<file path="src/rtl/i2s_rx_stereo.sv">
// i2s_rx_stereo: stereo I2S / left-justified receiver with frame lock and framing-error detection.
// Define I2S_RX_ERRCNT_EN to build the saturating framing-error counter on err_cnt_o.
module i2s_rx_stereo #(
   parameter int WIDTH     = 16,
   parameter int SLOT_BITS = 16,
   parameter int MODE      = 0
) (
   input  logic             sclk_i,
   input  logic             rst_n_i,
   input  logic             ws_i,
   input  logic             sdata_i,
   output logic [WIDTH-1:0] left_o,
   output logic [WIDTH-1:0] right_o,
   output logic             valid_o,
   output logic             locked_o,
   output logic             frame_err_o,
   output logic [7:0]       err_cnt_o
);
   localparam int CW = $clog2(SLOT_BITS + 2);
   typedef enum logic [1:0] {UNLOCKED, SYNC, LOCKED} state_t;
   state_t           state, state_nxt;
   logic             ws_q;
   logic [CW-1:0]    cnt;
   logic [CW-1:0]    idx;
   logic [WIDTH-1:0] sh_l, sh_r, hold_l;
   logic             edge_det, err, ch, bit_ok, l_last, r_last, valid_nxt;
   // In MODE 0 the edge cycle still carries the previous slot's last bit.
   always_comb begin
      edge_det  = ws_i != ws_q;
      err       = edge_det && state != UNLOCKED && cnt != CW'(SLOT_BITS);
      ch        = (MODE == 1) ? ws_i : ws_q;
      idx       = (MODE == 1) ? (edge_det ? '0 : cnt) : cnt - CW'(1);
      bit_ok    = (MODE == 1 || cnt != '0) && idx < CW'(WIDTH);
      l_last    = bit_ok && !ch && idx == CW'(WIDTH - 1);
      r_last    = bit_ok && ch && idx == CW'(WIDTH - 1);
      valid_nxt = r_last && !err && state != UNLOCKED;
   end
   always_ff @(posedge sclk_i or negedge rst_n_i)
      if (!rst_n_i) state <= UNLOCKED;
      else state <= state_nxt;
   // A falling edge always (re)starts sync, even when it also flags an error.
   always_comb
      state_nxt = (edge_det && !ws_i) ? ((state == UNLOCKED || err) ? SYNC : LOCKED)
                : err ? UNLOCKED : state;
   always_comb locked_o = state == LOCKED;
   always_ff @(posedge sclk_i or negedge rst_n_i)
      if (!rst_n_i) begin
         ws_q        <= 1'b0;
         cnt         <= '0;
         sh_l        <= '0;
         sh_r        <= '0;
         hold_l      <= '0;
         left_o      <= '0;
         right_o     <= '0;
         valid_o     <= 1'b0;
         frame_err_o <= 1'b0;
      end else begin
         ws_q <= ws_i;
         cnt  <= edge_det ? CW'(1) : (cnt == CW'(SLOT_BITS + 1)) ? cnt : cnt + CW'(1);
         if (bit_ok && !ch) sh_l <= {sh_l[WIDTH-2:0], sdata_i};
         if (bit_ok && ch) sh_r <= {sh_r[WIDTH-2:0], sdata_i};
         if (l_last) hold_l <= {sh_l[WIDTH-2:0], sdata_i};
         if (valid_nxt) begin
            left_o  <= hold_l;
            right_o <= {sh_r[WIDTH-2:0], sdata_i};
         end
         valid_o     <= valid_nxt;
         frame_err_o <= err;
      end
`ifdef I2S_RX_ERRCNT_EN
   always_ff @(posedge sclk_i or negedge rst_n_i)
      if (!rst_n_i) err_cnt_o <= '0;
      else err_cnt_o <= (err && err_cnt_o != 8'hFF) ? err_cnt_o + 8'd1 : err_cnt_o;
`else
   assign err_cnt_o = '0;
`endif
endmodule

</file>
<file path="config.mk">
export PLATFORM = asap7
export DESIGN_NAME = i2s_rx_stereo
export DESIGN_NICKNAME = d
export VERILOG_FILES = /design/src/rtl/i2s_rx_stereo.sv
export SDC_FILE = /design/constraint.sdc
export NUM_CORES = 1
export LEC_CHECK = 0
export BUFFER_PORTS_ARGS = -buffer_cell BUFx4_ASAP7_75t_R
export CORE_UTILIZATION = 35
export CORNER = TC
export DETAILED_ROUTE_END_ITERATION = 6
export PLACE_DENSITY = 0.6
export REMOVE_ABC_BUFFERS = 1
export SLEW_MARGIN = 10
export SYNTH_ARGS = -nofsm -noshare
export SYNTH_HDL_FRONTEND = slang
export SYNTH_SLANG_ARGS = --single-unit
</file>
<file path="constraint.sdc">
# times in ps, capacitances in fF
create_clock -name sclk_i -period 360 [get_ports sclk_i]
set_input_delay 18 -clock sclk_i [delete_from_list [all_inputs] [get_ports sclk_i]]
set_output_delay 18 -clock sclk_i [all_outputs]
set_load 5 [all_outputs]
</file>
### Word level (Yosys, flattened, before mapping)

Index checks and enable logic that the tools add are counted.

* register bits after elaboration: 88
* bits of input ports: 4
* output and inout bits: 43
* word-level logic and storage cells: 42

* $add $sub $neg: 2
* $lt $le $gt $ge: 1
* eq/ne operators: 6
* muxes and demuxes: 5
* reductions and logical operators: 18

Operators by type and width (count)
* $logic_and 1x1->1: 10
* $mux 5: 2
* $mux 2: 3
* $add 5x1->5 const B: 1
* $eq 5x4->1 const B: 1
* $eq 5x5->1 const B: 1
* $lt 5x5->1 const B: 1
* $ne 5x5->1 const B: 1
* $reduce_bool 5->1: 1
* $sub 5x1->5 const B: 1
* $reduce_bool 2->1: 2
* $logic_not 1->1: 3
* $eq 2x2->1 const B: 1
* $logic_not 2->1: 1
* $ne 2x2->1 const B: 1
* $logic_or 1x1->1: 1
* $ne 1x1->1: 1

### Logic depth before layout (Yosys ltp)

Gate-level depths: netlist of the first run.

* depth after elaboration: 7
* depth in mapped cells: 7
* gate-level depth less buffers: 6

### Worst setup path before layout of the first run

Ideal clock, no wire load.

* path type: register to register
* from: register cnt[0]
* to: register sh_r[10]
* setup time: 24.7 ps
* arrival time: 239.7 ps
* required time: 335.3 ps
* slack: 95.7 ps
* cell stages (with the launch flop): 6
* buffers on the path: 1
* clock period less this slack: 264.3 ps
* path through: DFFASRHQNx1 > AND4x2 > XNOR2x2 > BUFx2 > OA21x2 > AOI21x1

* longest elaborated chain between the ends: 4
* elaborated cells between the ends (all ways): 5
* those cells by class: add/sub: 1; order compare: 1; reduce/logical: 3

Ends and longest elaborated chain
* start: declaration: line 23 `logic [CW-1:0] cnt;`
* start signal: assignment: line 59 `cnt <= edge_det ? CW'(1) : (cnt == CW'(SLOT_BITS + 1)) ? cnt : cnt + CW'(1);`
* $sub 5x1->5: line 32 `idx = (MODE == 1) ? (edge_det ? '0 : cnt) : cnt - CW'(1);`
* $lt 5x5->1: line 33 `bit_ok = (MODE == 1 || cnt != '0) && idx < CW'(WIDTH);`
* $logic_and 1x1->1 *: line 33
* $logic_and 1x1->1 *: line 61 `if (bit_ok && ch) sh_r <= {sh_r[WIDTH-2:0], sdata_i};`
* end signal: assignment: line 61
* end: declaration: line 25 `logic [WIDTH-1:0] sh_l, sh_r, hold_l;`

Every way passes the cells marked *; elsewhere a longest branch is shown, timed or not.
A chain may end at the register's enable or synchronous reset.

### Final worst setup path of the first run

* from: register ws_q (netlist: ch)
* to: register left_o[0]

* longest elaborated chain between the ends: 6
* elaborated cells between the ends (all ways): 8
* those cells by class: eq/ne: 1; reduce/logical: 7

Ends and longest elaborated chain
* start: declaration: line 22 `logic ws_q;`
* start signal: assignment: line 58 `ws_q <= ws_i;`
* $ne 1x1->1: line 29 `edge_det = ws_i != ws_q;`
* $logic_and 1x1->1 (2 in a row): line 30 `err = edge_det && state != UNLOCKED && cnt != CW'(SLOT_BITS);`
* $logic_not 1->1: line 36 `valid_nxt = r_last && !err && state != UNLOCKED;`
* $logic_and 1x1->1 * (2 in a row): line 36
* end signal: assignment: line 64 `left_o <= hold_l;`
* end: declaration: line 12 `output logic [WIDTH-1:0] left_o,`

Marks and branches as above.

==> results of run 1 <==
-- how the worst min path moves through the flow --
| stage | startpoint | endpoint | slack [ps] | cells past startpoint |
|---|---|---|---|---|
| after global placement | ws_i | ch | 39 | 1 |
| after floorplan | rst_n_i | ch | -3 | 0 |
| after global routing | rst_n_i | right_o[5] | 8 | 2 |
| after CTS | ws_i | ch | 2 | 3 |
| after detailed placement | ws_i | ch | 39 | 1 |
| final | rst_n_i | right_o[5] | 6 | 2 |
-- cells by family (layout without fill, tap and decap cells) --
| group | Yosys count | after routing |
|---|---|---|
| buffers and inverters | 68 | 103 |
| AO/OA/AOI/OAI | 101 | 101 |
| flip-flops | 88 | 88 |
| XOR/XNOR | 4 | 4 |
| AND/OR/NAND/NOR | 86 | 86 |
| other | 2 | 96 |
-- power by group --
group | switching (mW) | internal [mW] | total (mW)
Sequential | 0.0485 | 0.275 | 0.323
Clock | 0.0925 | 0.0800 | 0.173
Combinational | 0.0614 | 0.0475 | 0.109
Total | 0.202 | 0.402 | 0.605
-- stage by stage --
| stage | TNS [ps] | setup WS [ps] |
|---|---|---|
| 2_1_floorplan | -19.81 | -19.81 |
| 3_3_place_gp | 0 | 66.49 |
| 3_5_place_dp | 0 | 59.99 |
| 4_1_cts | 0 | 59.94 |
| 5_1_grt | 0 | 40.28 |
| 6_report | 0 | 49.36 |
-- layout by cell type (no fill, tap or decap), drive strengths merged --
cell,n
OR5,1
XOR2,1
AO22,1
AOI221,1
OA211,1
AO32,1
TIELO,8
NOR2,2
TIEHI,88
AOI21,42
AND3,19
BUF,59
OAI21,3
NAND2,36
OA21,47
OR2,2
XNOR2,3
NAND3,2
AO21,5
AND4,1
AND2,19
OR3,4
INV,44
DFFASRHQN,88
-- timing repair --
item                       CTS  global route
hold endpoints to repair    38             1
hold buffers                 5             1
setup buffers                0             0
setup endpoints to repair    0             0
-- final cells by class --
type,count,area (um^2),area share
multi-input combinational,191,19.68,0.2890
clock buffer,13,1.545,0.02269
timing repair buffer,46,4.491,0.06594
tap,94,2.741,0.04025
inverter,42,1.939,0.02847
clock inverter,2,0.1458,0.002141
tie,96,4.199,0.06166
sequential,88,33.36,0.4898
-- flip-flops by register name, summed over array words and instances (netlist names) --
register / count
sh_l: 15
valid_o: 1
right_o: 16
sh_r: 15
frame_err_o: 1
cnt: 5
ch: 1
state: 2
hold_l: 16
left_o: 16
-- metal layers --
metal | wire, um | part of all wire
M7 | 0 | 0
M4 | 56 | 0.065
M6 | 0 | 0
M3 | 411 | 0.48
M2 | 361 | 0.42
M5 | 36 | 0.042
==> metrics.yaml, run 1 <==
routing:
  routed-via-count: 3354
  drtIter0Drc: 79
  firstDrtPassIters: 2
  route.detailed.drc: 0
  drt-total-wl_um: 865
  post_drt_wl_per_cell_um: 1.512
  post_drt_via_cell_ratio: 5.864
  drtAntennaViolNets: 0
synth:
  synthAdderAreaFrac: 0
  yosysSeqAreaShare: 0.5726
  synth_comb_area_leader: "compound AO/OA/AOI/OAI gates"
  yosys_warnings: 1
  synth_area_leaders: "DFFASRHQNx1, AOI21x1, OA21x2"
  syn_inst: 349
  synth_common_cells: "DFFASRHQNx1, OA21x2, AOI21x1, INVx1, NAND2x1"
  ys_types: 31
  synth_top_area_frac: 0.5726
  synth-simple-area-share: 0.1371
  ys_ff_latch: 88
  synth_area_leader_cell: "DFFASRHQNx1"
  synth_async_sr_flop_share: 1.000
  synthesis.area_um2: 58.26
  synth_compound_area_frac: 0.1897
  yosysMostFrequentCell: "DFFASRHQNx1"
  synth-main-ff-cell: "DFFASRHQNx1"
  synth-xor-area-share: 0.01101
  syn_avg_cell_area_um2: 0.1669
global_route:
  grt_use_total: 0.05066
  grt_pass1_wl_um: 1471
  gr-usage-m4: 0.01639
  grt_max_degree: 89
  use_m2: 0.1147
  grt_most_used_layer: "M2"
  grt_pass1_vias: 3168
  use_m3: 0.09474
  overflow: 0
worst_hold_path:
  hold_class: "input pin to asynchronous set/reset pin"
critical_path:
  r2r_start: "ch"
  crit_chain: "BUFx3, AO21x1, OR2x6, INVx8, NAND2x1, OA21x2"
  rr_worst_depth: 6
  worstPathRequired_ps: 407
  critPathLaunchType: "flop"
  crit_type: "flop to flop"
  crit_cells: 6
  cp-startpoint: "ch"
  critPathArrivalTime_ps: 357
  endpoint: "left_o[0]"
  slowest_stage: "DFFASRHQNx1"
  cp_top_family: "buffers and inverters"
  r2r_end: "left_o[0]"
  path_max_fanout: 64
  max_stage_delay_ps: 62
  reg2reg_slack_ps: 49
  crit_path_end_kind: "flop"
  path_buf_inv: 2
floorplanning:
  die_h_um: 14.90
  core_area_um2: 163.1
  fp.dieW_um: 14.90
  core.rowCount: 47
  io_pins: 47
  start_util: 0.3572
  die-area_um2: 222.1
clocking:
  cts_resized: 0
  h-tree-depth: 3
  clock_latency_ps: 65
  numCtsBuffers: 9
  clockRootBuffer: "BUFx4"
  clkTransAtPathRegs_ps: 26
  cts_tree: "done"
  clockBufferDepth: 2
  cts_sinks: 88
timing:
  hold_viol: 0
  period_share: 0.8629
  max_slew.worst_pin.slew_ps: 205.6
  finalCriticalPeriod_ps: 310.6
  rsz0062_at_grt: "no"
  skew_ps: 4.361
  setup_viol: 0
  timing.slew.headroom: 0.3576
  hold_ws_ps: 5.943
  slew_viol_final: 0
  max_freq_mhz: 3219
power:
  cellLeakagePower_nw: 51.91
  ir_drop_mv: 2.417
  power_density_mw_per_mm2: 8878
  power_mw: 0.6046
layout:
  fin_nets: 478
  stdcell_count: 572
  final_layout_size_suffix_gt1_frac: 0.2887
  syn2layout_area_growth_pct: 16.89
  diodes: 0
  final_cell_area_um2: 68.10
  num-fill-cells: 816
  fin_util: 0.4176
placement:
  globalplace.congestion: 0.5256
  hpwlAfterDp_um: 568.2
  io_buffers: 38
  place_area_um2: 65.97
  placedCellCount: 551
job:
  drv_cap: 0
run_status:
  status: "completed"
Note: power is estimated with default switching activity, not from simulation.
==> run 2, diff against run 1 <==
--- a/config.mk
+++ b/config.mk
@@ -6,11 +6,11 @@
 export NUM_CORES = 1
 export LEC_CHECK = 0
 export BUFFER_PORTS_ARGS = -buffer_cell BUFx4_ASAP7_75t_R
+export CAP_MARGIN = 20
 export CORE_UTILIZATION = 35
 export CORNER = TC
 export DETAILED_ROUTE_END_ITERATION = 6
 export PLACE_DENSITY = 0.6
-export REMOVE_ABC_BUFFERS = 1
 export SLEW_MARGIN = 10
 export SYNTH_ARGS = -nofsm -noshare
 export SYNTH_HDL_FRONTEND = slang
==> run 2 against run 1 <==
  * The run now ends with negative hold slack unresolved
  * First-iteration DRC count fell by 23%
  * Clock skew fell by 0.54 ps
  * Power rose by 2.6%
  * Utilization rose by 0.15 points
  * Clock power rose by 9%
  * Register-to-register slack improved by 9 ps
  * Sequential power barely moved
  * Wire length fell by 0.58%
  * Sequential cell count did not move
  * Cell count rose by 0.17%
  * Hold slack got worse by 9.4 ps
  * Via count rose by 0.45%
  * Largest cell class unchanged
  * Largest power group unchanged
  * Highest routed layer unchanged
==> metrics.yaml, run 2 (same netlist as run 1, synthesis figures left out) <==
global_route:
  grt_max_degree: 89
  grt_pass1_vias: 3152
  grt_pass1_wl_um: 1472
  grt_use_total: 0.05047
  overflow: 0
critical_path:
  endpoint: "sh_l[0]"
  r2r_start: "cnt[0]"
  rr_worst_depth: 4
  path_max_fanout: 17
  cp-startpoint: "cnt[0]"
  critPathLaunchType: "flop"
  crit_type: "flop to flop"
  crit_path_end_kind: "flop"
  reg2reg_slack_ps: 58
  worstPathRequired_ps: 408
  critPathArrivalTime_ps: 349
  r2r_end: "sh_l[0]"
floorplanning:
  fp.dieW_um: 14.90
  start_util: 0.3572
  io_pins: 47
  die_h_um: 14.90
  core_area_um2: 163.1
  die-area_um2: 222.1
  core.rowCount: 47
clocking:
  clock_latency_ps: 64
  postCtsSetupBuffers: 0
  holdBufCountCts: 5
  clockBufferDepth: 2
  clkTransAtPathRegs_ps: 26
  h-tree-depth: 3
  cts_resized: 0
  cts_sinks: 88
  cts_tree: "done"
  numCtsBuffers: 9
  clockRootBuffer: "BUFx4"
layout:
  num-fill-cells: 855
  ff_latch_area_um2: 33.36
  multi_input_area_um2: 19.68
  reg_top3: "hold_l (16), left_o (16), right_o (16)"
  fin_nets: 478
  diodes: 0
  final_layout_size_suffix_gt1_frac: 0.2902
  final_cell_mix: "DFFASRHQNx1, TIEHIx1, OA21x2, BUFx4, AOI21x1"
  syn2layout_area_growth_pct: 17.32
  final_cell_area_um2: 68.35
placement:
  io_buffers: 38
  place_area_um2: 65.97
  globalplace.congestion: 0.5091
  hpwlAfterDp_um: 561
timing:
  period_share: 0.8383
  max_freq_mhz: 3314
  finalCriticalPeriod_ps: 301.8
  setup_viol: 0
  finalSetupTns_ps: 0
  timing.slew.headroom: 0.2581
  hold_viol: 2
  slew_viol_final: 0
  max_slew.worst_pin.slew_ps: 237.4
  hold_ws_ps: -3.414
  skew_ps: 3.821
  rsz0062_at_grt: "no"
run_status:
  violations: "negative hold slack"
  status: "finished, violations left"
routing:
  post_drt_via_cell_ratio: 5.880
  post_drt_wl_per_cell_um: 1.501
  drtIter0Drc: 61
  drt-total-wl_um: 860
  routed-via-count: 3369
  drtAntennaViolNets: 0
  firstDrtPassIters: 4
  route.detailed.drc: 0
power:
  power_mw: 0.6202
  ir_drop_mv: 2.086
  cellLeakagePower_nw: 52.32
  power_density_mw_per_mm2: 9073
worst_hold_path:
  hold_class: "input pin to asynchronous set/reset pin"
job:
  drv_cap: 0
[run 2: area by class of cell]
| type | instances | share of cell area |
|---|---|---|
| tie cells | 96 | 0.06143 |
| clock inverters | 3 | 0.003413 |
| well taps | 94 | 0.04010 |
| inverters | 42 | 0.02837 |
| flip-flops and latches | 88 | 0.4881 |
| multi-input cells | 191 | 0.2880 |
| clock buffers | 13 | 0.02496 |
| repair buffers | 46 | 0.06570 |
[run 2: metrics by stage]
step,instances,setup slack (ps),util,hold WS (ps)
final,573,58.21,0.4191,-3.414
after global routing,573,50.09,0.4191,8.559
after CTS,572,58.67,0.4186,1.317
after detailed placement,551,62.46,0.4045,39.85
after global placement,551,65.81,0.4045,39.12
after floorplan,443,95.67,-,-3.163
[run 2: worst min-delay path by stage]
| stage | start | end | slack [ps] | depth (start not counted) |
|---|---|---|---|---|
| 4_1_cts | ws_i | ch | 1 | 3 |
| 3_5_place_dp | ws_i | ch | 40 | 1 |
| 3_3_place_gp | ws_i | ch | 39 | 1 |
| 5_1_grt | rst_n_i | right_o[2] | 9 | 2 |
| 6_report | rst_n_i | right_o[2] | -3 | 2 |
| 2_1_floorplan | rst_n_i | ch | -3 | 0 |
[run 2: critical path, stage by stage (launching register included)]
cell	delay, ps
DFFASRHQNx1	76
AND4x2	58
XNOR2x2	63
NAND2x2	53
AO21x1	31
[run 2: power by group]
part,total [mW],internal [mW],leakage (nW),switching [mW]
Sequential,0.322,0.275,14.2,0.0475
Clock,0.189,0.0926,2.49,0.0962
Combinational,0.109,0.0475,35.6,0.0618
Total,0.620,0.415,52.3,0.205
[run 2: per-layer routing]
| layer | wire, um | global-route usage | vias up |
|---|---|---|---|
| M1 | - | - | 1271 |
| M2 | 371 | 0.1178 | 1938 |
| M3 | 398 | 0.09042 | 123 |
| M4 | 53 | 0.01516 | 37 |
| M5 | 38 | 0.02678 | 0 |
| M6 | 0 | 0 | 0 |
| M7 | 0 | 0 | - |
==> run 3, diff against run 2 <==
--- a/config.mk
+++ b/config.mk
@@ -10,7 +10,7 @@
 export CORE_UTILIZATION = 35
 export CORNER = TC
 export DETAILED_ROUTE_END_ITERATION = 6
-export PLACE_DENSITY = 0.6
+export PLACE_DENSITY = 0.62
 export SLEW_MARGIN = 10
 export SYNTH_ARGS = -nofsm -noshare
 export SYNTH_HDL_FRONTEND = slang
==> constraint.sdc (replaced) <==
# times in ps, capacitances in fF
create_clock -name sclk_i -period 265 [get_ports sclk_i]
set_input_delay 13.25 -clock sclk_i [delete_from_list [all_inputs] [get_ports sclk_i]]
set_output_delay 13.25 -clock sclk_i [all_outputs]
set_load 5 [all_outputs]
==> run 3 against run 2 <==
  * The flow now finishes without violations
  * Wire length is 0.58% higher
  * Setup slack worse by 50 ps
  * Register-to-register slack worse by 50 ps
  * Global-route usage is 0.094 points higher
  * Utilization is 1.3 points higher
==> metrics.yaml, run 3 (same netlist as run 1, synthesis figures left out) <==
run_status:
  status: "completed"
timing:
  setup_viol: 0
  hold_ws_ps: 9.185
  period_share: 0.9680
  max_slew.worst_pin.slew_ps: 176.9
  slew_viol_final: 0
  fin_ws_ps: 8.489
  max_freq_mhz: 3898
  timing.slew.headroom: 0.4473
  finalSetupTns_ps: 0
  finalCriticalPeriod_ps: 256.5
  hold_viol: 0
  rsz0062_at_grt: "no"
  skew_ps: 4.436
layout:
  reg_top3: "hold_l (16), left_o (16), right_o (16)"
  final_cell_area_um2: 70.55
  final_cell_mix: "DFFASRHQNx1, TIEHIx1, OA21x2, BUFx4, AOI21x1"
  diodes: 0
  syn2layout_area_growth_pct: 21.10
  fin_nets: 500
  final_layout_size_suffix_gt1_frac: 0.3214
power:
  p_sw_mw: 0.2827
  cellLeakagePower_nw: 56.42
  ir_drop_mv: 3.700
  sw_frac_of_total: 0.3332
  clock_power_share: 0.296
  pwr-share-seq: 0.515
  intPower_mw: 0.5657
  combPwrFrac: 0.190
  power_density_mw_per_mm2: 12030
routing:
  wl_m4_um: 48
  drtAntennaViolNets: 0
  wl_m2_um: 381
  firstDrtPassIters: 3
  post_drt_via_cell_ratio: 5.666
  post_drt_wl_per_cell_um: 1.454
  drtIter0Drc: 61
  dr_wl_m3_um: 401
  route.detailed.drc: 0
  routed-via-count: 3371
  drt-total-wl_um: 865
critical_path:
  max_stage_delay_ps: 62
  crit_path_end_kind: "flop"
  critPathLaunchType: "flop"
  crit_chain: "AND4x2, XNOR2x2, BUFx3, AND3x1, AOI21x1"
  critPathArrivalTime_ps: 302
  cp_top_family: "simple AND/OR/NAND/NOR gates"
  path_buf_inv: 1
  crit_type: "flop to flop"
  path_max_fanout: 14
  reg2reg_slack_ps: 8
  worstPathRequired_ps: 310
  slowest_stage: "DFFASRHQNx1"
floorplanning:
  io_pins: 47
  die_h_um: 14.90
  start_util: 0.3572
  core.rowCount: 47
  core_area_um2: 163.1
  die-area_um2: 222.1
  fp.dieW_um: 14.90
clocking:
  cts_tree: "done"
  h-tree-depth: 3
  clock_latency_ps: 64
  clkTransAtPathRegs_ps: 26
  clockRootBuffer: "BUFx4"
  postCtsSetupBuffers: 0
  cts_sinks: 88
  numCtsBuffers: 9
  clockBufferDepth: 2
worst_hold_path:
  hold_class: "input pin to flop"
job:
  drv_cap: 0
placement:
  place_ws_ps: 11.15
  globalplace.congestion: 0.5288
  hpwlAfterDp_um: 631.6
  io_buffers: 38
  place_area_um2: 67.99
global_route:
  grt_pass1_wl_um: 1517
  grt_pass1_vias: 3188
  grt_use_total: 0.05141
  overflow: 0
  grt_max_degree: 52
[run 3: through the flow]
step,power [mW],std cells,util
3_3_place_gp,0.6019,570,0.4169
5_1_grt,0.8786,595,0.4326
3_5_place_dp,0.6056,570,0.4169
2_1_floorplan,0.5780,443,-
4_1_cts,0.8530,594,0.4321
6_report,0.8484,595,0.4326
[run 3: repair_timing]
item	CTS	global route
hold endpoints to repair	43	1
gates resized for setup	0	0
hold buffers	8	1
[run 3: path summary, 6_finish.rpt]
check | endpoint | cells after the start | start
min in group asynchronous | sh_r[4] | 5 | rst_n_i
hold / removal | sh_l[0] | 4 | sdata_i
setup / recovery | sh_l[14] | 5 | cnt[3]
max in group asynchronous | hold_l[3] | 5 | rst_n_i
setup reg to reg | sh_l[14] | 5 | cnt[3]
hold reg to reg | sh_l[14] | 1 | sh_l[14]
[run 3: final cells by class]
class	instances	area, um^2
fillers	845	92.54
flip-flops and latches	88	33.36
multi-input cells	191	19.68
repair buffers	68	6.721
tie cells	96	4.199
well taps	94	2.741
inverters	42	1.939
clock buffers	13	1.648
clock inverters	3	0.2624
[run 3: tightest hold or removal path, cell delays in order]
cell    delay (ps)
BUFx2           15
BUFx4           27
AND3x1          17
AO21x1          18
[run 3: power groups by stage]
| stage | logic, mW | clock network (mW) | registers [mW] |
|---|---|---|---|
| after global placement | 0.155 | 0 | 0.446 |
| after detailed placement | 0.158 | 0 | 0.447 |
| after floorplan | 0.139 | 0 | 0.439 |
| final | 0.161 | 0.251 | 0.437 |
| after CTS | 0.161 | 0.255 | 0.437 |
| after global routing | 0.170 | 0.267 | 0.442 |
[run 3: per-layer routing]
layer	global-route usage	vias to the layer above	share of wire
M1	-	1315	-
M2	0.1231	1902	0.44
M3	0.09528	117	0.46
M4	0.01393	37	0.055
M6	0	0	0
M5	0.02110	0	0.039
M7	0	-	0
